===== config.mk =====
export PLATFORM = ihp-sg13g2
export DESIGN_NAME = fu_mul_iter_flat
export DESIGN_NICKNAME = d
export VERILOG_FILES = /design/src/rtl/fu_mul_pkg.sv /design/src/rtl/fu_mul_iter_if.sv /design/src/rtl/mul_step.sv /design/src/rtl/fu_mul_iter.sv /design/src/flat_wrapper.sv
export SDC_FILE = /design/constraint.sdc
export NUM_CORES = 1
export LEC_CHECK = 0
export BUFFER_PORTS_ARGS = -buffer_cell sg13g2_buf_2
export CAP_MARGIN = 25
export CELL_PAD_IN_SITES_DETAIL_PLACEMENT = 2
export CELL_PAD_IN_SITES_GLOBAL_PLACEMENT = 2
export CORE_MARGIN = 25
export CORE_UTILIZATION = 35
export DETAILED_ROUTE_END_ITERATION = 8
export GPL_ROUTABILITY_DRIVEN = 0
export PLACE_DENSITY = 0.74
export SLEW_MARGIN = 10
export SYNTH_ARGS = -nofsm -noshare
export SYNTH_HDL_FRONTEND = slang
export SYNTH_SLANG_ARGS = --single-unit

===== constraint.sdc =====
create_clock -name clk -period 2.55 [get_ports clk]
set_input_delay 0.255 -clock clk [delete_from_list [all_inputs] [get_ports clk]]
set_output_delay 0.255 -clock clk [all_outputs]
set_load 0.02 [all_outputs]

===== src/rtl/fu_mul_pkg.sv =====
// fu_mul_pkg: shared op and state encodings for the iterative multiplier
package fu_mul_pkg;
  typedef enum logic [1:0] {
    MUL_LO  = 2'b00,
    MUL_H   = 2'b01,
    MUL_HSU = 2'b10,
    MUL_HU  = 2'b11
  } mul_op_t;
  typedef enum logic [1:0] {IDLE, RUN, FIX} mul_state_t;
endpackage


===== src/rtl/fu_mul_iter_if.sv =====
// fu_mul_iter_if: issue-side request/result bundle of the iterative multiplier
interface fu_mul_iter_if #(parameter int WIDTH = 32);
  import fu_mul_pkg::*;
  logic             EN;
  mul_op_t          op;
  logic [WIDTH-1:0] A;
  logic [WIDTH-1:0] B;
  logic [WIDTH-1:0] res;
  logic             finish;
  logic             busy;
  modport master (output EN, op, A, B, input res, finish, busy);
  modport slave  (input EN, op, A, B, output res, finish, busy);
endinterface


===== src/rtl/mul_step.sv =====
// mul_step: one shift-and-add digit, acc_hi + mcand * digit, as STEP partial products
module mul_step #(
  parameter int WIDTH = 32,
  parameter int STEP  = 1
) (
  input  logic [WIDTH-1:0]      acc_hi,
  input  logic [WIDTH-1:0]      mcand,
  input  logic [STEP-1:0]       digit,
  output logic [WIDTH+STEP-1:0] sum
);
  always_comb begin
    sum = {{STEP{1'b0}}, acc_hi};
    for (int i = 0; i < STEP; i++)
      sum = sum + (digit[i] ? ({{STEP{1'b0}}, mcand} << i) : '0);
  end
endmodule


===== src/rtl/fu_mul_iter.sv =====
// fu_mul_iter: iterative signed/unsigned multiplier retiring STEP multiplier bits per cycle
module fu_mul_iter
  import fu_mul_pkg::*;
#(
  parameter int WIDTH = 32,
  parameter int STEP  = 1
) (
  input logic         clk,
  input logic         rst_n,
  fu_mul_iter_if.slave bus
);
  localparam int N  = WIDTH / STEP;
  localparam int CW = $clog2(N) + 1;
  mul_state_t          state;
  mul_op_t             op_q;
  logic                neg;
  logic [WIDTH-1:0]    mcand;
  logic [WIDTH-1:0]    mplier;
  logic [2*WIDTH-1:0]  acc;
  logic [CW-1:0]       count;
  logic [WIDTH+STEP-1:0] sum;
  logic [2*WIDTH-1:0]  prod;
  logic                sa;
  logic                sb;
  // operands are reduced to magnitudes up front so the datapath is purely unsigned
  assign sa   = (bus.op == MUL_H || bus.op == MUL_HSU) && bus.A[WIDTH-1];
  assign sb   = bus.op == MUL_H && bus.B[WIDTH-1];
  assign prod = neg ? -acc : acc;
  mul_step #(.WIDTH(WIDTH), .STEP(STEP)) u_step (
    .acc_hi(acc[2*WIDTH-1:WIDTH]),
    .mcand (mcand),
    .digit (mplier[STEP-1:0]),
    .sum   (sum)
  );
  always_ff @(posedge clk or negedge rst_n)
    if (!rst_n) begin
      state      <= IDLE;
      op_q       <= MUL_LO;
      neg        <= 1'b0;
      mcand      <= '0;
      mplier     <= '0;
      acc        <= '0;
      count      <= '0;
      bus.res    <= '0;
      bus.finish <= 1'b0;
      bus.busy   <= 1'b0;
    end else
      case (state)
        IDLE: begin
          bus.finish <= 1'b0;
          if (bus.EN) begin
            op_q     <= bus.op;
            neg      <= sa ^ sb;
            mcand    <= sa ? -bus.A : bus.A;
            mplier   <= sb ? -bus.B : bus.B;
            acc      <= '0;
            count    <= CW'(N - 1);
            bus.busy <= 1'b1;
            state    <= RUN;
          end
        end
        RUN: begin
          acc    <= {sum, acc[WIDTH-1:STEP]};
          mplier <= mplier >> STEP;
          count  <= count - 1'b1;
          if (count == '0) state <= FIX;
        end
        FIX: begin
          bus.res    <= op_q == MUL_LO ? prod[WIDTH-1:0] : prod[2*WIDTH-1:WIDTH];
          bus.finish <= 1'b1;
          bus.busy   <= 1'b0;
          state      <= IDLE;
        end
        default: state <= IDLE;
      endcase
endmodule


===== src/flat_wrapper.sv =====
// flat-port wrapper written by rule: the top's interface ports become plain ports
module fu_mul_iter_flat import fu_mul_pkg::*;
#(
  parameter int WIDTH = 32,
  parameter int STEP  = 1
)
  (clk, rst_n, bus_EN, bus_op, bus_A, bus_B, bus_res, bus_finish, bus_busy);
  fu_mul_iter_if #(.WIDTH(WIDTH)) bus_i ();
  input logic clk;
  input logic rst_n;
  input wire logic [$bits(bus_i.EN)-1:0] bus_EN;
  input wire logic [$bits(bus_i.op)-1:0] bus_op;
  input wire logic [$bits(bus_i.A)-1:0] bus_A;
  input wire logic [$bits(bus_i.B)-1:0] bus_B;
  output wire logic [$bits(bus_i.res)-1:0] bus_res;
  output wire logic [$bits(bus_i.finish)-1:0] bus_finish;
  output wire logic [$bits(bus_i.busy)-1:0] bus_busy;
  assign bus_i.EN = bus_EN;
  assign bus_i.op = bus_op;
  assign bus_i.A = bus_A;
  assign bus_i.B = bus_B;
  assign bus_res = bus_i.res;
  assign bus_finish = bus_i.finish;
  assign bus_busy = bus_i.busy;
  fu_mul_iter #(.WIDTH(WIDTH), .STEP(STEP)) u_core (.clk(clk), .rst_n(rst_n), .bus(bus_i));
endmodule

# ---- Yosys cells after proc, flatten, opt, wreduce, memory -nomap -nowiden
# Index checks and enable logic that the tools add are counted.
dict set report op_classes {
  add_sub_neg 5
  mul 0
  div_mod_pow 0
  magnitude_cmp 0
  eq_ne 6
  n_shift 0
  n_mux 17
  bitwise 1
  n_reduce_logical 12
}
# operator n
set ops {}
lappend ops {{2-to-1 mux 32 bit} 5}
lappend ops {{2-to-1 mux 64 bit} 2}
lappend ops {{one-hot mux 64 bit (2 select lines)} 1}
lappend ops {{negation 32 bit} 2}
lappend ops {{negation 64 bit} 1}
lappend ops {{one-hot mux 32 bit (2 select lines)} 1}
lappend ops {{adder 32 x 32 -> 33 bit} 1}
lappend ops {{one-hot mux 6 bit (2 select lines)} 1}
lappend ops {{AND reduction 2 bit} 4}
lappend ops {{logical NOT 6 bit} 1}
lappend ops {{2-to-1 mux 6 bit} 1}
lappend ops {{subtractor 6 x 1 -> 6 bit, second input constant} 1}
lappend ops {{equality test 2 x 1 -> 1 bit, second input constant} 2}
lappend ops {{equality test 2 bit, second input constant} 2}
lappend ops {{logical NOT 2 bit} 2}
lappend ops {{2-to-1 mux 2 bit} 2}
lappend ops {{one-hot mux 1 bit (2 select lines)} 2}
lappend ops {{one-hot mux 2 bit (2 select lines)} 1}
lappend ops {{nonzero test 2 bit} 2}
lappend ops {{logical AND 1 bit} 2}
lappend ops {{!= test 2 x 1 -> 1 bit, second input constant} 1}
lappend ops {{!= test 2 bit, second input constant} 1}
lappend ops {{logical OR 1 bit} 1}
lappend ops {{2-to-1 mux 1 bit} 1}
lappend ops {{bitwise XOR 1 bit} 1}
dict set report word_totals {
  reg_bits 173
  latch_bits 0
  ramBits 0
  romBits 0
  in_bits 69
  wordCells 51
  mem_count 0
}

# ---- Depth between registers and ports, before layout
# Gate-level depths: netlist of run 1.
dict set report depth {
  word_depth 5
  ltp_mapped 16
}

# ---- Modules after synthesis
# Synthesis of run 1 repeated with hierarchy kept, for this count alone.
dict set report unflattened {
  cells_unflattened 1679
  hier_area_um2 23010.8
}
# module n_inst cells_each area_each_um2
set modules_own_cells {}
lappend modules_own_cells {fu_mul_iter 1 1177 18207.2}
lappend modules_own_cells {mul_step 1 502 4803.6}

# ---- Worst setup path before layout of run 1
# Ideal clock, no wire load.
dict set report synth_timing {
  path_kind {in2reg}
  from {input bus_B[1]}
  to {register u_core.mplier[30]}
  setup_time_ns 0.138
  t_arrival_ns 2.264
  setup_slack_ns 0.148
  stages 15
  cell_sequence {or4_1 -> nor4_2 -> nand3b_1 -> nor4_2 -> and3_1 -> nand2b_2 -> or4_1 -> or4_1 -> buf_1 -> or4_1 -> buf_1 -> nor3_1 -> nor2_1 -> xnor2_1 -> a221oi_1}
}
dict set report synth_between {
  elab_chain_len 4
}
# element line
set synth_lines {}
lappend synth_lines {{start: declaration} flat_wrapper.sv:14} ;# input wire logic [$bits(bus_i.B)-1:0] bus_B;
lappend synth_lines {{negation 32 bit} fu_mul_iter.sv:55} ;# mplier <= sb ? -bus.B : bus.B;
lappend synth_lines {{2-to-1 mux 32 bit} fu_mul_iter.sv:55}
lappend synth_lines {{2-to-1 mux 32 bit} fu_mul_iter.sv:51} ;# if (bus.EN) begin
lappend synth_lines {{one-hot mux 32 bit (2 select lines)} fu_mul_iter.sv:48} ;# case (state)
lappend synth_lines {{end signal: assignment} fu_mul_iter.sv:55}
lappend synth_lines {{end signal: assignment} fu_mul_iter.sv:64} ;# mplier <= mplier >> STEP;
lappend synth_lines {{end: declaration} fu_mul_iter.sv:18} ;# logic [WIDTH-1:0] mplier;
# No other way between the ends. The select of a mux whose other input is x is not followed.
# A chain may end at the register's enable or synchronous reset.

# ---- Worst setup path after layout of run 1
dict set report layout_timing {
  from {register u_core.mcand[1]}
  to {register u_core.acc[63]}
}
dict set report layout_between {
  elab_chain_len 3
}
# element line
set layout_lines {}
lappend layout_lines {{start: declaration} fu_mul_iter.sv:17} ;# logic [WIDTH-1:0] mcand;
lappend layout_lines {{start signal: assignment} fu_mul_iter.sv:54} ;# mcand <= sa ? -bus.A : bus.A;
lappend layout_lines {{2-to-1 mux 32 bit} mul_step.sv:14} ;# sum = sum + (digit[i] ? ({{STEP{1'b0}}, mcand} << i) : '0);
lappend layout_lines {{adder 32 x 32 -> 33 bit} mul_step.sv:14}
lappend layout_lines {{one-hot mux 64 bit (2 select lines)} fu_mul_iter.sv:48}
lappend layout_lines {{end signal: assignment} fu_mul_iter.sv:63} ;# acc <= {sum, acc[WIDTH-1:STEP]};
lappend layout_lines {{end: declaration} fu_mul_iter.sv:19} ;# logic [2*WIDTH-1:0] acc;
# No other way between the ends.

==> results.yml, run 1 <==
worst_hold_path:
  hp-start: "bus_A[31]"
  whs_endpoint: "u_core.mcand[31]$_DFFE_PN0P_"
  hold_path.class: "in2reg"
  hold_depth: 3
clock_tree:
  htree_num_levels: 5
  cts_root_buf: "buf_8"
  clk_pin_slew_ns: 0.03
  clock_latency_ns: 0.38
  cts.sinks: 173
  cts-buffers-inserted: 49
  cts_tree: "done"
  clock_path_buffers: 3
setup_path:
  ff2ff_setup_slack_ns: 0.09
  critPathLaunch: "u_core.mcand[1]$_DFFE_PN0P_"
  cp.required_ns: 2.76
  worst_r2r_startpoint: "u_core.mcand[1]$_DFFE_PN0P_"
  crit_top_cell: "a221oi_1"
  worstPathCellList: "a22oi_1, o21ai_1, buf_1, a221oi_1, buf_2, o21ai_1, or3_1, a221oi_1, buf_2, o21ai_1, a21oi_2, a21oi_1, nor3_2, buf_2, nand2b_1, a221oi_1, a221oi_1"
  crit_buf_inv: 4
  crit_family: "compound AO/OA/AOI/OAI gates"
  regToRegEndpoint: "u_core.acc[63]$_DFFE_PN0P_"
  path_class: "reg2reg"
  cp_slowest_cell: "dfrbpq_1"
  worstPathMaxFanout: 4
  crit_arrival_ns: 2.67
  endpoint_kind: "flop"
  worstSetupStartpointType: "flop"
  rr_worst_depth: 17
  critical_path.max_stage_delay_ns: 0.22
placed_design:
  hpwl_mm: 44.87
  io_buffers: 102
  post-place-ws_ns: -0.06197
timing:
  whs_ns: 0.06467
  skew_ns: 0.009925
  max_freq_mhz: 406.5
  drv_fanout: 1
  slew_headroom_pct: 82.02
  setup_violations: 0
  finalCriticalPeriod_ns: 2.460
  setup_ws_ns: 0.08985
  rsz0062_at_grt: "yes"
  setup_tns_ns: 0
  final.period_utilization_pct: 96.48
  worst_pin_slew_ns: 0.4509
  final-hold-violation-count: 0
  finalMaxSlewViolations: 0
global_routing:
  grt_usage_pct: 8.278
  grt_pass1_wl_mm: 88.77
  grt_pass1_vias: 12630
  antenna_found_initial: 0
  grt_overflow: 0
  grt_max_degree: 17
synth:
  ys_ff_latch: 173
  ys.flop_type: "dfrbpq_1"
  ys_warn_count: 1
  synth_area_per_cell_sq_um: 13.74
  synth_area_sq_um: 21920
  netlist_instances: 1595
  ys_seq_area_share_pct: 38.67
  synth_fp_nets: 1664
  synth_cell_type_count: 32
cells_and_area:
  postLayoutCoreUtil_pct: 40.98
  syn2layout_area_growth_pct: 14.67
  drive_above_1_share_pct: 10.63
  layout.nets: 1902
  antenna_cells: 0
pwr:
  irDropWorstVdd_mv: 31.94
  p_leak_nw: 2332
  p_total_mw: 14.47
  cellPowerDensity_nw_per_um2: 575.6
routing:
  drc_errors: 0
  drt-pass1-iter-count: 5
  post_drt_wl_per_cell_um: 31.25
  num_vias: 11750
  routed_wl_mm: 57.62
  drtAntennaViolNets: 0
  vias_per_cell: 6.374
  drt_iter0_drc: 634
outcome:
  violations: "fanout limit"
  outcome: "finished with violations"
floorplanning:
  floorplan.die_area_sq_um: 90150
  core-area_sq_um: 61330
  floorplan.initialDensity_pct: 35.74
  die_h_um: 300.2
  io_pins: 103
  die-width_um: 300.2
  rows: 65
  taps: 0
flow_run:
  drv_cap: 0
worst max-delay path by stage:
stage	end	slack [ns]	cells after the start
2_1_floorplan	u_core.mplier[30]$_DFFE_PN0P_	0.15	15
3_3_place_gp	u_core.mcand[31]$_DFFE_PN0P_	-0.02	16
3_5_place_dp	u_core.mcand[31]$_DFFE_PN0P_	-0.06	16
4_1_cts	u_core.bus.res[30]$_DFFE_PN0P_	0.03	14
5_1_grt	u_core.acc[60]$_DFFE_PN0P_	-0.08	16
6_report	u_core.acc[63]$_DFFE_PN0P_	0.09	17
layout by cell type, fill, tap and decap left out, types with 3 or more instances in the layout:
master,netlist,routed
a21o_1,17,17
a21oi_1,75,74
a221oi_1,36,36
a22oi_1,107,107
and2_1,20,20
and3_1,11,11
buf_1,131,199
buf_16,0,16
buf_2,8,125
buf_4,1,3
buf_8,0,33
dfrbpq_1,173,172
inv_1,126,139
mux2_1,4,4
nand2_1,180,178
nand2b_1,32,31
nand3_1,38,38
nand3b_1,10,10
nand4_1,12,12
nor2_1,120,119
nor2b_1,12,12
nor3_1,37,34
nor3_2,1,4
nor4_1,19,18
nor4_2,6,7
o21ai_1,189,189
or2_1,30,30
or3_1,9,9
or4_1,11,11
xnor2_1,102,102
xor2_1,74,74
timing repair:
| action | 4_1_cts | 5_1_grt |
|---|---|---|
| pin swaps | 0 | 15 |
| setup buffers | 0 | 15 |
| setup endpoints to repair | 1 | 21 |
| hold buffers | 0 | 0 |
| resized for setup | 1 | 14 |
| hold endpoints to repair | 0 | 0 |
routing by layer:
layer | global-route usage (%) | up-vias | wire length (um) | share of wire [%]
Metal5 | 0 | - | 0 | 0
Metal4 | 0 | 0 | 860 | 1.5
Metal3 | 12.59 | 139 | 24180 | 42
Metal2 | 21.43 | 5568 | 32580 | 57
Metal1 | - | 6047 | - | -
power by group:
part / total (mW) / internal [mW] / switching, mW
clock: 2.87 / 1.88 / 0.988
combinational: 5.58 / 2.22 / 3.36
sequential: 6.02 / 5.19 / 0.828
area by class of cell:
type / instances / area, sq um
clock buffers: 49 / 1504
clock inverters: 13 / 70.76
fillers: 4261 / 36190
inverters: 126 / 685.8
multi-input cells: 1156 / 11770
flip-flops and latches: 173 / 8477
repair buffers: 327 / 2622
tightest hold or removal path, delay by kind of cell:
family / cells / cell delay, ns
buffers and inverters: 1 / 0.07
AND/OR/NAND/NOR: 1 / 0.04
AO/OA/AOI/OAI: 1 / 0.04
Yosys cell counts (17+ instances only):
cell type | n | area [sq um]
o21ai_1 | 189 | 1715
nand2_1 | 180 | 1306
dfrbpq_1 | 173 | 8475
buf_1 | 131 | 950.7
inv_1 | 126 | 685.8
nor2_1 | 120 | 870.9
a22oi_1 | 107 | 1161
xnor2_1 | 102 | 1481
a21oi_1 | 75 | 680.4
xor2_1 | 74 | 1074
nand3_1 | 38 | 344.7
nor3_1 | 37 | 335.7
a221oi_1 | 36 | 522.5
nand2b_1 | 32 | 290.3
or2_1 | 30 | 272.2
and2_1 | 20 | 181.4
nor4_1 | 19 | 206.8
a21o_1 | 17 | 215.9
sequential cells by signal (all words and copies together) (netlist names):
name,cells
u_core.mplier,32
u_core.acc,64
u_core.mcand,32
u_core.bus.busy,1
u_core.op_q,2
u_core.bus.res,32
u_core.bus.finish,1
u_core.neg,1
u_core.count,6
u_core.state,2
logic make-up (layout without fill, tap and decap cells):
group / Yosys count / after routing / synth area share (%)
muxes: 4 / 4 / 0.3312
AOI/OAI and AO/OA: 425 / 425 / 19.66
and+or+nand+nor: 551 / 551 / 21.81
xor gates and xnor gates: 176 / 176 / 11.66
buffers and inverters: 266 / 515 / 7.866
DFF: 173 / 173 / 38.67
stage by stage:
stage                     instances  cell area [sq um]
after global placement         1767              23370
after CTS                      1829              24950
after floorplan                1595              21920
final                          1844              25130
after detailed placement       1767              23370
after global routing           1844              25130
Note: power is estimated with default switching activity, not from simulation.
==> run 2: changes to the inputs <==
--- a/config.mk
+++ b/config.mk
@@ -5,12 +5,13 @@
 export SDC_FILE = /design/constraint.sdc
 export NUM_CORES = 1
 export LEC_CHECK = 0
+export ABC_AREA = 1
 export BUFFER_PORTS_ARGS = -buffer_cell sg13g2_buf_2
 export CAP_MARGIN = 25
 export CELL_PAD_IN_SITES_DETAIL_PLACEMENT = 2
 export CELL_PAD_IN_SITES_GLOBAL_PLACEMENT = 2
 export CORE_MARGIN = 25
-export CORE_UTILIZATION = 35
+export CORE_UTILIZATION = 34
 export DETAILED_ROUTE_END_ITERATION = 8
 export GPL_ROUTABILITY_DRIVEN = 0
 export PLACE_DENSITY = 0.74
==> results.yml, run 2 <==
outcome:
  outcome: "finished with violations"
  violations: "fanout limit, setup timing"
synth:
  synth_cell_type_count: 33
  synth_area_per_cell_sq_um: 13.08
  netlist_instances: 1541
  ys_warn_count: 1
  synth_most_common_cell: "o21ai_1"
  synth_compound_area_share_pct: 20.13
  ys.flop_type: "dfrbpq_1"
  synth_fp_nets: 1610
  synth_area_sq_um: 20150
  synth_area_leaders: "dfrbpq_1, o21ai_1, a21oi_1, nand2_1, inv_1"
  synth_comb_area_leader: "simple AND/OR/NAND/NOR gates"
  synth_top_area_share_pct: 42.06
  ys_ff_latch: 173
  muxShareOfSynthArea_pct: 0.09004
  ys_top_cells_by_count: "o21ai_1, inv_1, nand2_1, a21oi_1, dfrbpq_1"
  synth_xor_xnor_area_share_pct: 4.970
  yosys.area.top_type: "dfrbpq_1"
  yosys.area_share.simple_pct: 23.96
  ys_seq_area_share_pct: 42.06
clock_tree:
  cts_root_buf: "buf_8"
  clock_path_buffers: 3
  cts.sinks: 173
  clk_pin_slew_ns: 0.03
  cts-buffers-inserted: 49
  htree_num_levels: 5
  cts_tree: "done"
  cts_hold_buf: 0
  clock_latency_ns: 0.39
timing:
  slew_headroom_pct: 78.18
  worst_pin_slew_ns: 0.5471
  skew_ns: 0.01652
  final-hold-violation-count: 0
  drv_fanout: 1
  finalMaxSlewViolations: 0
  setup_ws_ns: -1.036
  finalCriticalPeriod_ns: 3.586
  final.period_utilization_pct: 140.6
  max_freq_mhz: 278.8
  rsz0062_at_grt: "yes"
  setup_violations: 62
setup_path:
  worstPathMaxFanout: 5
  cp_slowest_cell: "nand4_1"
  endpoint_kind: "flop"
  path_class: "reg2reg"
  critical_path.max_stage_delay_ns: 0.25
  cp.required_ns: 2.79
  worstSetupStartpointType: "flop"
  crit_buf_inv: 4
  crit_family: "simple AND/OR/NAND/NOR gates"
  crit_arrival_ns: 3.83
routing:
  drc_errors: 0
  drtAntennaViolNets: 0
  num_vias: 14430
  post_drt_wl_per_cell_um: 36.15
  wl_metal2_mm: 43.86
  vias_per_cell: 6.504
  drt-pass1-iter-count: 5
  routed-wl-metal3_mm: 31.08
  drt_iter0_drc: 1049
  routed_wl_mm: 80.19
  wl_metal4_mm: 5.248
floorplanning:
  floorplan.initialDensity_pct: 34.30
  floorplan.die_area_sq_um: 86120
  core-area_sq_um: 58760
  die-width_um: 293.5
  die_h_um: 293.5
  taps: 0
  rows: 64
  io_pins: 103
global_routing:
  grt_overflow: 0
  grt_usage_pct: 11.08
  antenna_found_initial: 0
  grt_max_degree: 17
  grt_pass1_wl_mm: 110.0
  grt_pass1_vias: 14520
cells_and_area:
  final_cell_mix: "buf_1, o21ai_1, inv_1"
  largest_reg_flops: 64
  num-fill-cells: 4012
  design_area_sq_um: 27390
  layout.nets: 2275
  seqCellArea_sq_um: 8481
  fin_cells: 2218
  layout_commonest_cell: "buf_1"
  antenna_cells: 0
  drive_above_1_share_pct: 16.77
  syn2layout_area_growth_pct: 35.92
  regMostFlops: "u_core.acc"
  multi_input_comb_area_sq_um: 10450
placed_design:
  hpwl_mm: 42.84
  placed_cell_area_sq_um: 22640
  dp.cells: 1852
  io_buffers: 102
  post-place-ws_ns: -0.5706
pwr:
  cellPowerDensity_nw_per_um2: 679.8
  p_leak_nw: 2072
  irDropWorstVdd_mv: 12.46
flow_run:
  drv_cap: 0
worst_hold_path:
  hold_path.class: "in2reg"
## run 2: cell families (layout without fill, tap and decap cells)
logic type             count (synthesis)  after routing
XOR/XNOR                              69             69
multiplexers                           1              1
flip-flops                           173            173
buffers and inverters                284            961
AO/OA/AOI/OAI                        440            440
AND/OR/NAND/NOR                      574            574
## run 2: path summary, 6_finish.rpt
kind                                                      from                             end  slack (ns)  depth (start not counted)
worst max-delay path                 u_core.acc[1]$_DFFE_PN0P_  u_core.bus.res[23]$_DFFE_PN0P_       -1.04                         27
worst max register to register       u_core.acc[1]$_DFFE_PN0P_  u_core.bus.res[23]$_DFFE_PN0P_       -1.04                         27
worst min register to register  u_core.bus.res[12]$_DFFE_PN0P_  u_core.bus.res[12]$_DFFE_PN0P_        0.29                          2
max in group asynchronous                                rst_n       u_core.acc[9]$_DFFE_PN0P_        1.52                          4
min in group asynchronous                                rst_n      u_core.acc[22]$_DFFE_PN0P_        0.32                          2
worst min-delay path                                 bus_A[31]    u_core.mcand[31]$_DFFE_PN0P_        0.06                          3
## run 2: routing by layer
metal	track usage [%]	share of wire, %	vias to the layer above
Metal5	0	0	-
Metal4	0.9840	6.5	0
Metal3	15.54	39	626
Metal2	29.39	55	7207
Metal1	-	-	6593
## run 2: cell type report
cell class              count  area share (%)
inverters                 201           4.147
clock buffers              50           5.518
multi-input cells        1084           38.17
clock inverters            13          0.2583
repair buffers            697           20.95
flip-flops and latches    173           30.96
## run 2: where the power goes
group | total [mW] | internal (mW) | switching [mW]
logic | 9.65 | 3.56 | 6.09
clock network | 2.93 | 1.89 | 1.05
registers | 6.04 | 5.36 | 0.683
total | 18.6 | 10.8 | 7.82
## run 2: stage by stage
step	utilization [%]	hold slack [ns]	setup TNS, ns	total power [mW]
after detailed placement	38.53	0.2839	-12.00	12.14
after global placement	38.53	0.2779	-3.846	11.82
after global routing	46.62	0.02398	-47.28	19.73
final	46.62	0.06178	-32.72	18.62
after floorplan	-	0.2679	-5.171	9.820
after CTS	45.41	0.03285	-7.085	16.70
## run 2: timing repair
action,CTS,global route
resized for setup,64,141
setup buffers,308,168
gates cloned,0,0
setup endpoints to repair,43,73
pin swaps,24,78
## run 2: worst register-to-register path, stage by stage, from the launching register on
cell and delay, ns:
dfrbpq_2 0.19, nor2_2 0.07, nand4_1 0.15, buf_2 0.12, nor2_2 0.08, nand2_2 0.07, buf_1 0.10, nor2_2 0.06
nand3_1 0.15, nor3_2 0.15, nand2_2 0.08, nor2_2 0.10, nand2_2 0.07, nor3_2 0.11, nand4_1 0.20, nor3_2 0.14
nand4_1 0.12, buf_4 0.12, nor3_2 0.09, nand4_1 0.20, nor3_2 0.18, nand4_1 0.25, nand2_2 0.15, buf_2 0.14
nand3_1 0.15, nand2_1 0.09, o21ai_1 0.08, o21ai_1 0.05
==> run 3: changes to the inputs <==
--- a/config.mk
+++ b/config.mk
@@ -14,6 +14,7 @@
 export CORE_UTILIZATION = 34
 export DETAILED_ROUTE_END_ITERATION = 8
 export GPL_ROUTABILITY_DRIVEN = 0
+export MAX_ROUTING_LAYER = Metal4
 export PLACE_DENSITY = 0.74
 export SLEW_MARGIN = 10
 export SYNTH_ARGS = -nofsm -noshare
==> results.yml, run 3 (synthesized netlist as in run 2, its figures left out) <==
outcome:
  outcome: "finished with violations"
  violations: "fanout limit, setup timing"
floorplanning:
  core-area_sq_um: 58760
  floorplan.initialDensity_pct: 34.30
  die-width_um: 293.5
  taps: 0
  floorplan.die_area_sq_um: 86120
  die_h_um: 293.5
  io_pins: 103
  rows: 64
cells_and_area:
  final_cell_mix: "buf_1, o21ai_1, inv_1"
  antenna_cells: 0
  postLayoutCoreUtil_pct: 46.45
  regMostFlops: "u_core.acc"
  layout.nets: 2264
  layout_commonest_cell: "buf_1"
  drive_above_1_share_pct: 16.67
  largest_reg_flops: 64
  syn2layout_area_growth_pct: 35.42
placed_design:
  io_buffers: 102
  hpwl_mm: 42.84
setup_path:
  crit_arrival_ns: 3.79
  rr_worst_depth: 27
  cp_slowest_cell: "nand4_1"
  worstSetupStartpointType: "flop"
  critical_path.max_stage_delay_ns: 0.23
  worst_r2r_startpoint: "u_core.acc[1]$_DFFE_PN0P_"
  worstPathMaxFanout: 5
  endpoint_kind: "flop"
  crit_buf_inv: 4
  ff2ff_setup_slack_ns: -0.99
  crit_family: "simple AND/OR/NAND/NOR gates"
  cp.required_ns: 2.79
  path_class: "reg2reg"
  regToRegEndpoint: "u_core.bus.res[21]$_DFFE_PN0P_"
global_routing:
  antenna_found_initial: 0
  grt_pass1_wl_mm: 110.4
  grt_pass1_vias: 14590
  grt_max_degree: 17
  grt_usage_pct: 15.32
  grt_overflow: 0
timing:
  slew_headroom_pct: 76.74
  final-hold-violation-count: 0
  finalCriticalPeriod_ns: 3.543
  rsz0062_at_grt: "yes"
  setup_violations: 65
  setup_ws_ns: -0.9931
  final.period_utilization_pct: 138.9
  finalMaxSlewViolations: 0
  drv_fanout: 1
  skew_ns: 0.01530
  whs_ns: 0.06425
  max_freq_mhz: 282.2
  worst_pin_slew_ns: 0.5833
clock_tree:
  cts.sinks: 173
  htree_num_levels: 5
  clock_path_buffers: 3
  clk_pin_slew_ns: 0.03
  clock_latency_ns: 0.39
  cts_tree: "done"
  cts_hold_buf: 0
  cts_root_buf: "buf_8"
  cts-buffers-inserted: 49
worst_hold_path:
  hold_depth: 3
  hold_path.class: "in2reg"
  hp-start: "bus_A[31]"
  whs_endpoint: "u_core.mcand[31]$_DFFE_PN0P_"
pwr:
  clkPwrFrac_pct: 15.9
  irDropWorstVdd_mv: 15.75
  p_int_mw: 10.74
  cellPowerDensity_nw_per_um2: 676.8
  seq_power_share_pct: 32.7
  p_sw_share_pct: 41.86
  switching_power_mw: 7.732
  comb_power_share_pct: 51.4
  p_leak_nw: 2081
routing:
  drt-pass1-iter-count: 5
  drtAntennaViolNets: 0
  num_vias: 14320
  vias_per_cell: 6.490
  drc_errors: 0
  drt_iter0_drc: 1002
  routed_wl_mm: 79.30
  post_drt_wl_per_cell_um: 35.93
flow_run:
  drv_cap: 0
==> run 3: cell types whose count changed in the layout (fill, tap and decap cells not counted), sizes merged <==
cell  change
buf      -11
==> run 3: per-layer routing <==
metal / vias to the layer above / global-route usage, % / routed length, um / share of wire, %
Metal5: - / - / 0 / 0
Metal4: 0 / 0.9990 / 4874 / 6.1
Metal3: 600 / 15.52 / 30810 / 39
Metal2: 7160 / 29.39 / 43610 / 55
Metal1: 6563 / - / - / -
==> run 3: worst max-delay path by stage <==
stage	from	end	cells after the start
floorplan	u_core.acc[1]$_DFFE_PN0P_	u_core.bus.res[27]$_DFFE_PN0P_	24
global placement	bus_B[1]	u_core.mplier[31]$_DFFE_PN0P_	31
detailed placement	bus_B[1]	u_core.mplier[30]$_DFFE_PN0P_	31
CTS	u_core.acc[0]$_DFFE_PN0P_	u_core.bus.res[29]$_DFFE_PN0P_	26
global route	u_core.acc[1]$_DFFE_PN0P_	u_core.bus.res[23]$_DFFE_PN0P_	27
finish	u_core.acc[1]$_DFFE_PN0P_	u_core.bus.res[21]$_DFFE_PN0P_	27
==> run 3: stage by stage <==
step           setup slack [ns]  area, sq um  total power [mW]  TNS [ns]  cells
2_1_floorplan           -0.3652        20240             9.820    -5.171   1541
3_3_place_gp            -0.3734        22640             11.82    -3.846   1852
3_5_place_dp            -0.5706        22640             12.14    -12.00   1852
4_1_cts                 -0.3202        26680             16.70    -7.085   2217
5_1_grt                  -1.244        27290             19.57    -49.08   2207
6_report                -0.9931        27290             18.47    -33.07   2207
==> run 3: power groups by stage <==
| stage | logic, mW | registers [mW] | clock network (mW) |
|---|---|---|---|
| floorplan | 4.08 | 5.74 | 0 |
| global placement | 5.90 | 5.91 | 0 |
| detailed placement | 6.17 | 5.97 | 0 |
| CTS | 7.89 | 5.96 | 2.86 |
| global route | 10.4 | 6.13 | 3.07 |
| finish | 9.50 | 6.03 | 2.94 |
==> run 3: timing repair <==
item                       CTS  global route
pin swaps                   24            78
cloned                       0             0
setup endpoints to repair   43            73
resized for setup           64           136
setup buffers              308           155
==> run 3: worst min-delay path, stage by stage <==
cell and delay, ns:
buf_2 0.07, nand3_1 0.04, o21ai_1 0.04
==> run 3: area by class of cell <==
cell class,count,area [sq um]
fillers,4000,31470
repair buffers,686,5637
multi-input cells,1084,10450
clock inverters,13,70.76
clock buffers,50,1511
inverters,201,1136
flip-flops and latches,173,8481
